### src/rtl/axis_s2mm_packetizer.sv
// axis_s2mm_packetizer
// Forwards DDR read-FIFO beats to the DMA S2MM stream through an output register
// plus a one-entry skid register. TLAST is generated on the final beat of a
// software-programmed length. Upstream TLAST is not used. Upstream is only
// accepted while a packet is armed.
// Optional build macro: AXIS_S2MM_PACKETIZER_STATS_EN adds the pkt_count and
// stall_count outputs.
module axis_s2mm_packetizer #(
  parameter int DATA_W = 512,
  parameter int LEN_W  = 16
) (
  input  logic                clk,
  input  logic                rst,
  input  logic [LEN_W-1:0]    cfg_len,
  input  logic                cfg_start,
  output logic                cfg_busy,
  output logic                pkt_done,
  output logic [LEN_W-1:0]    beat_cnt,
  input  logic [DATA_W-1:0]   s_axis_tdata,
  input  logic                s_axis_tvalid,
  output logic                s_axis_tready,
  output logic [DATA_W-1:0]   m_axis_tdata,
  output logic [DATA_W/8-1:0] m_axis_tkeep,
  output logic                m_axis_tvalid,
  output logic                m_axis_tlast,
  input  logic                m_axis_tready
`ifdef AXIS_S2MM_PACKETIZER_STATS_EN
  ,
  output logic [31:0]         pkt_count,
  output logic [31:0]         stall_count
`endif
);

  typedef enum logic [1:0] {
    ST_IDLE  = 2'd0,
    ST_RUN   = 2'd1,
    ST_DRAIN = 2'd2
  } state_t;

  state_t             r_state;
  logic [LEN_W-1:0]   r_remaining;
  logic [LEN_W-1:0]   r_beat_cnt;
  logic               r_busy;

  logic               r_out_valid;
  logic               r_out_last;
  logic [DATA_W-1:0]  r_out_data;
  logic               r_skid_valid;
  logic               r_skid_last;
  logic [DATA_W-1:0]  r_skid_data;

  logic               w_s_ready;
  logic               w_s_hs;
  logic               w_m_hs;
  logic               w_out_load;
  logic               w_in_last;

  // Upstream is only accepted while running and the skid slot is free, so the
  // skid can never be asked to hold a second beat.
  assign w_s_ready  = (r_state == ST_RUN) && !r_skid_valid;
  assign w_s_hs     = s_axis_tvalid && w_s_ready;
  assign w_m_hs     = r_out_valid && m_axis_tready;
  assign w_out_load = !r_out_valid || m_axis_tready;
  assign w_in_last  = (r_remaining == LEN_W'(1));

  assign s_axis_tready = w_s_ready;
  assign m_axis_tvalid = r_out_valid;
  assign m_axis_tdata  = r_out_data;
  assign m_axis_tlast  = r_out_last;
  assign m_axis_tkeep  = '1;
  assign cfg_busy      = r_busy;
  assign beat_cnt      = r_beat_cnt;
  // Must coincide with the TLAST handshake itself, so it is decoded from the
  // registered output stage and the downstream ready.
  assign pkt_done      = w_m_hs && r_out_last;

  // Packet control: arm on cfg_start, count accepted beats, wait for TLAST to leave.
  always_ff @(posedge clk or posedge rst) begin
    if (rst) begin
      r_state     <= ST_IDLE;
      r_remaining <= '0;
      r_beat_cnt  <= '0;
      r_busy      <= 1'b0;
    end else begin
      case (r_state)
        ST_IDLE: begin
          if (cfg_start) begin
            // A zero length is treated as a single-beat packet.
            r_remaining <= (cfg_len == '0) ? LEN_W'(1) : cfg_len;
            r_beat_cnt  <= '0;
            r_busy      <= 1'b1;
            r_state     <= ST_RUN;
          end
        end
        ST_RUN: begin
          if (w_s_hs) begin
            r_remaining <= r_remaining - LEN_W'(1);
            r_beat_cnt  <= r_beat_cnt + LEN_W'(1);
            if (w_in_last) begin
              r_state <= ST_DRAIN;
            end
          end
        end
        ST_DRAIN: begin
          if (w_m_hs && r_out_last) begin
            r_busy  <= 1'b0;
            r_state <= ST_IDLE;
          end
        end
        default: begin
          r_state <= ST_IDLE;
        end
      endcase
    end
  end

  // Output register with one-entry skid: the skid drains first to keep beat order.
  always_ff @(posedge clk or posedge rst) begin
    if (rst) begin
      r_out_valid  <= 1'b0;
      r_out_last   <= 1'b0;
      r_out_data   <= '0;
      r_skid_valid <= 1'b0;
      r_skid_last  <= 1'b0;
      r_skid_data  <= '0;
    end else begin
      if (w_out_load) begin
        if (r_skid_valid) begin
          // No new beat can arrive here: ready is low while the skid is full.
          r_out_valid  <= 1'b1;
          r_out_data   <= r_skid_data;
          r_out_last   <= r_skid_last;
          r_skid_valid <= 1'b0;
        end else begin
          r_out_valid <= w_s_hs;
          if (w_s_hs) begin
            r_out_data <= s_axis_tdata;
            r_out_last <= w_in_last;
          end
        end
      end else if (w_s_hs) begin
        // Output is full and stalled: park the accepted beat.
        r_skid_valid <= 1'b1;
        r_skid_data  <= s_axis_tdata;
        r_skid_last  <= w_in_last;
      end
    end
  end

`ifdef AXIS_S2MM_PACKETIZER_STATS_EN
  logic [31:0] r_pkt_count;
  logic [31:0] r_stall_count;

  // Completed-packet counter (wrapping) and downstream stall counter (saturating).
  always_ff @(posedge clk or posedge rst) begin
    if (rst) begin
      r_pkt_count   <= '0;
      r_stall_count <= '0;
    end else begin
      if (pkt_done) begin
        r_pkt_count <= r_pkt_count + 32'd1;
      end
      if (r_out_valid && !m_axis_tready && (r_stall_count != 32'hFFFF_FFFF)) begin
        r_stall_count <= r_stall_count + 32'd1;
      end
    end
  end

  assign pkt_count   = r_pkt_count;
  assign stall_count = r_stall_count;
`endif

endmodule

### config.mk
export PLATFORM = ihp-sg13g2
export DESIGN_NAME = axis_s2mm_packetizer
export DESIGN_NICKNAME = d
export VERILOG_FILES = /design/src/rtl/axis_s2mm_packetizer.sv
export SDC_FILE = /design/constraint.sdc
export NUM_CORES = 2
export LEC_CHECK = 0
export BUFFER_PORTS_ARGS = -buffer_cell sg13g2_buf_4
export CORE_MARGIN = 22
export CORE_UTILIZATION = 49
export DETAILED_ROUTE_END_ITERATION = 6
export PLACE_DENSITY = 0.78
export SETUP_SLACK_MARGIN = 0.02
export SYNTH_ARGS = -nofsm -noshare
export SYNTH_HDL_FRONTEND = slang
export SYNTH_SLANG_ARGS = --single-unit
### constraint.sdc
create_clock -name clk -period 20.7 [get_ports clk]
set_input_delay 3.105 -clock clk [delete_from_list [all_inputs] [get_ports clk]]
set_output_delay 3.105 -clock clk [all_outputs]
set_load 0.005 [all_outputs]
After elaboration in Yosys (flattened, before gate mapping)
Index checks and enable logic that the tools add are counted.
{ "classes": {"n_bitwise": 1, "addsub": 2, "n_reduce_logical": 18, "n_eq_ne": 7, "muxes": 22} }
{ "ops": {"columns": ["cell", "count"], "rows": [
  ["two-way mux 512 bit", 2],
  ["two-way mux 16 bit", 5],
  ["case mux 16 bit (2 select lines)", 2],
  ["adder 16 x 1 -> 16 bit, second input constant", 1],
  ["equality test 16 x 1 -> 1 bit, second input constant", 1],
  ["logical NOT 16 bit", 1],
  ["subtractor 16 x 1 -> 16 bit, second input constant", 1],
  ["two-way mux 2 bit", 4],
  ["inequality test 2 bit, second input constant", 4],
  ["nonzero test 2 bit", 4],
  ["two-way mux 1 bit", 7],
  ["case mux 2 bit (3 select lines)", 1],
  ["AND reduction 3 bit", 2],
  ["logical AND 1 bit", 4],
  ["AND reduction 2 bit", 2],
  ["AND reduction 4 bit", 1],
  ["equality test 2 x 1 -> 1 bit, second input constant", 1],
  ["equality test 2 bit, second input constant", 1],
  ["logical NOT 1 bit", 2],
  ["logical NOT 2 bit", 1],
  ["case mux 1 bit (2 select lines)", 1],
  ["logical OR 1 bit", 1],
  ["inverter 1 bit", 1]
]} }
{ "totals": {"regBits": 1063, "wordCells": 60, "input_bits": 533} }

Logic depth before layout (Yosys ltp)
{ "logic_depth": {"depth_word": 5, "depth_mapped": 9, "depth_no_buf": 4} }

Worst setup path after synthesis
OpenSTA, ideal clock, no wires.
{ "synth_path": {"path_type": "in2out", "start": "input m_axis_tready", "end": "output pkt_done", "path_slack_ns": 14.385, "n_path_buf": 0, "arrival_time_ns": 3.210, "required_time_ns": 17.595, "path_stages": 1, "path_cell_list": "and3_1"} }
{ "synth_between": {"elab_chain_len": 2} }
{ "synth_lines": {"columns": ["item", "line_no", "text"], "rows": [
  ["start, declared", "26", "input logic m_axis_tready"],
  ["logical AND 1 bit", "62", "assign w_m_hs = r_out_valid && m_axis_tready;"],
  ["logical AND 1 bit", "75", "assign pkt_done = w_m_hs && r_out_last;"],
  ["end, declared", "17", "output logic pkt_done,"]
]} }
No other way between the ends.

Worst setup path in the final report
Same ends and word-level chain as after synthesis.

==> reports/results.tsv <==
stage	metric	value	unit
clock_network	cts_resized	0	
floorplan	die_h	465	µm
worst_setup_path	r2r_setup_slack	17.65	ns
power_and_ir_drop	leakage	5180	nW
yosys	synth_xor_area_share	0	%
timing	setup_ws	14.19	ns
global_routing	grt_antenna_before_repair	0	
detailed_routing	drc	0	
floorplan	start_util	49.2	%
clock_network	cts_setup_buffers	0	
placed_design	pre_cts_ws	14.18	ns
timing	skew	0.0167	ns
clock_network	clock_path_buffers	4	
clock_network	cts_tree	built	
cells_and_area	diodes	0	
power_and_ir_drop	finalPower	6.29	mW
clock_network	cts_sinks	1063	
cells_and_area	fin_cells	5776	
yosys	syn_area	0.0869	mm²
timing	timing.final.setup_violations	0	
cells_and_area	nets	6305	
floorplan	fp.dieW	465	µm
timing	drv_fanout	1	
clock_network	cts_made_buffers	182	
worst_setup_path	critPathMaxFanout	4	
timing	finalHoldViolCount	0	
timing	drv_slew	0	
timing	finalCriticalPeriod	6.51	ns
floorplan	rows	111	
global_routing	grt_overflow	0	
floorplan	core_area	0.177	mm²
cells_and_area	final_util	62.4	%
worst_setup_path	required	17.59	ns
clock_network	clk_pin_slew_worst_paths	0.02	ns
clock_network	cts_hold_buffers	0	
placed_design	dp_hpwl	179000	µm
cells_and_area	final_common_cell	buf_4	
worst_setup_path	endpoint	pkt_done	
job	cap_violations	0	
yosys	syn_avg_cell_area	20.5	µm²
cells_and_area	final_cell_mix	1,065 x buf_4, 1,063 x dfrbpq_1, 1,037 x a21oi_1	
timing	rsz0062_at_grt	false	
detailed_routing	drt_iter0_markers	2255	
yosys	synth_compound_area_share	11.3	%
placed_design	post-place-cells	5588	
detailed_routing	wl	221000	µm
clock_network	clkLatencyLatePin	0.42	ns
clock_network	clockRootBuffer	buf_16	
clock_network	cts.htree.levels	5	
detailed_routing	drt_first_pass_iters	5	
yosys	yosysWarnings	1	
floorplan	num_io_pins	1130	
timing	finalCritPeriodShare	31.5	%
timing	worst_pin_slew	0.349	ns
worst_setup_path	crit_type	in -> out	
yosys	yosys.area_share.simple	11.3	%
timing	hold_slack	0.286	ns
detailed_routing	vias	36872	
power_and_ir_drop	power_density	57.1	mW/mm²
yosys	syn_inst	4235	
worst_setup_path	reg2reg_to	m_axis_tdata[248]$_DFFE_PP0P_	
worst_hold_path	min_path_type	reg -> reg	
timing	max_slew_margin	86.1	%
yosys	synthMuxAreaShare	10.9	%
worst_setup_path	crit_start	m_axis_tready	
worst_setup_path	end_kind	output port	
worst_setup_path	worst_ep_arrival_time	3.41	ns
placed_design	globalplace.congestion	0.639	
floorplan	tapCellCount	0	
detailed_routing	antenna_left	0	
yosys	ys_types	35	
floorplan	dieArea	0.216	mm²
global_routing	grt_pass1_vias	38672	
placed_design	dpl_cell_area	0.102	mm²
worst_setup_path	cp-start-kind	primary input	
cells_and_area	area_growth	26.8	%
timing	fmax	154	MHz
power_and_ir_drop	peakVddDrop	0.842	mV
placed_design	io_buffers	1065	
yosys	synth_comb_area_leader	simple AND/OR/NAND/NOR gates	
detailed_routing	wire_per_inst	38.3	µm
yosys	yosysSeqAreaShare	59.9	%
timing	tns	0	ns
global_routing	grt_max_degree	17	
yosys	synth_seq_cells	1063	
worst_setup_path	reg2reg_depth	14	
status	status	complete, but fails checks	
worst_setup_path	r2r_start	r_skid_valid$_DFFE_PP0P_	
cells_and_area	design_area	0.110	mm²
detailed_routing	via_per_inst	6.38	
global_routing	track_usage	12.8	%
cells_and_area	layout-drive-gt1-share	22.0	%
status	failed_checks	fanout limit	
global_routing	grt_pass1_wl	317000	µm
## cells in the mapped netlist, drive strengths merged
cell	instances	area share [%]
nand2b	8	0.084
a21oi	1038	11
inv	14	0.088
nand2	19	0.16
a21o	5	0.073
nor2	537	4.5
and4	3	0.050
or3	5	0.073
dfrbpq	1063	60
buf	392	6.5
and2	519	5.4
and3	2	0.029
tiehi	1	0.0084
nor2b	10	0.11
nand3	19	0.20
nand4	12	0.15
mux2	524	11
a22oi	9	0.11
nand3b	5	0.073
or2	3	0.031
nor4	14	0.28
or4	2	0.033
o21ai	22	0.23
nor3	8	0.13
a221oi	1	0.017
## per-layer routing
layer | vias to the layer above | share of wire (%) | GRT usage (%) | wire (µm)
Metal3 | 926 | 45 | 20.9 | 100000
Metal4 | 8 | 3.5 | 0.522 | 7780
Metal1 | 18288 | - | - | -
Metal5 | - | 0.048 | 0.0172 | 107
Metal2 | 17650 | 51 | 30.8 | 113000
## registers in the layout (all words and copies together) (netlist names)
signal,flops
beat_cnt,16
cfg_busy,1
m_axis_tdata,512
m_axis_tlast,1
m_axis_tvalid,1
r_remaining,16
r_skid_data,512
r_skid_last,1
r_skid_valid,1
r_state,2
## power breakdown
group	switching (mW)	internal, mW	total [mW]
Sequential	0.184	3.30	3.48
Clock	0.643	1.31	1.96
Combinational	0.371	0.472	0.844
## worst max-delay path: stages
cell    delay [ns]
buf_4         0.08
and3_1        0.13
buf_4         0.09
## area by class of cell
| type | instances | area [µm²] |
|---|---|---|
| inverter | 14 | 78.0 |
| multi-input combinational | 2765 | 29100 |
| sequential | 1063 | 52100 |
| timing repair buffer | 1682 | 19900 |
| clock buffer | 187 | 8480 |
| clock inverter | 1 | 5.44 |
| tie | 64 | 464 |
| fill | 8163 | 66500 |
## cells by family after synthesis
logic type | Yosys count
flip-flops | 1063
other | 1
buffers and inverters | 406
AND/OR/NAND/NOR | 1166
multiplexers | 524
AO/OA/AOI/OAI | 1075
## worst min path at each step
| stage | startpoint | cells after the start | to |
|---|---|---|---|
| 6_report | r_skid_last$_DFFE_PP0P_ | 2 | r_skid_last$_DFFE_PP0P_ |
| 4_1_cts | r_skid_last$_DFFE_PP0P_ | 2 | r_skid_last$_DFFE_PP0P_ |
| 3_3_place_gp | r_skid_last$_DFFE_PP0P_ | 2 | r_skid_last$_DFFE_PP0P_ |
| 5_1_grt | r_skid_last$_DFFE_PP0P_ | 2 | r_skid_last$_DFFE_PP0P_ |
| 2_1_floorplan | r_skid_last$_DFFE_PP0P_ | 2 | r_skid_last$_DFFE_PP0P_ |
| 3_5_place_dp | r_skid_last$_DFFE_PP0P_ | 2 | r_skid_last$_DFFE_PP0P_ |
Power figures use the tool's default switching activity.
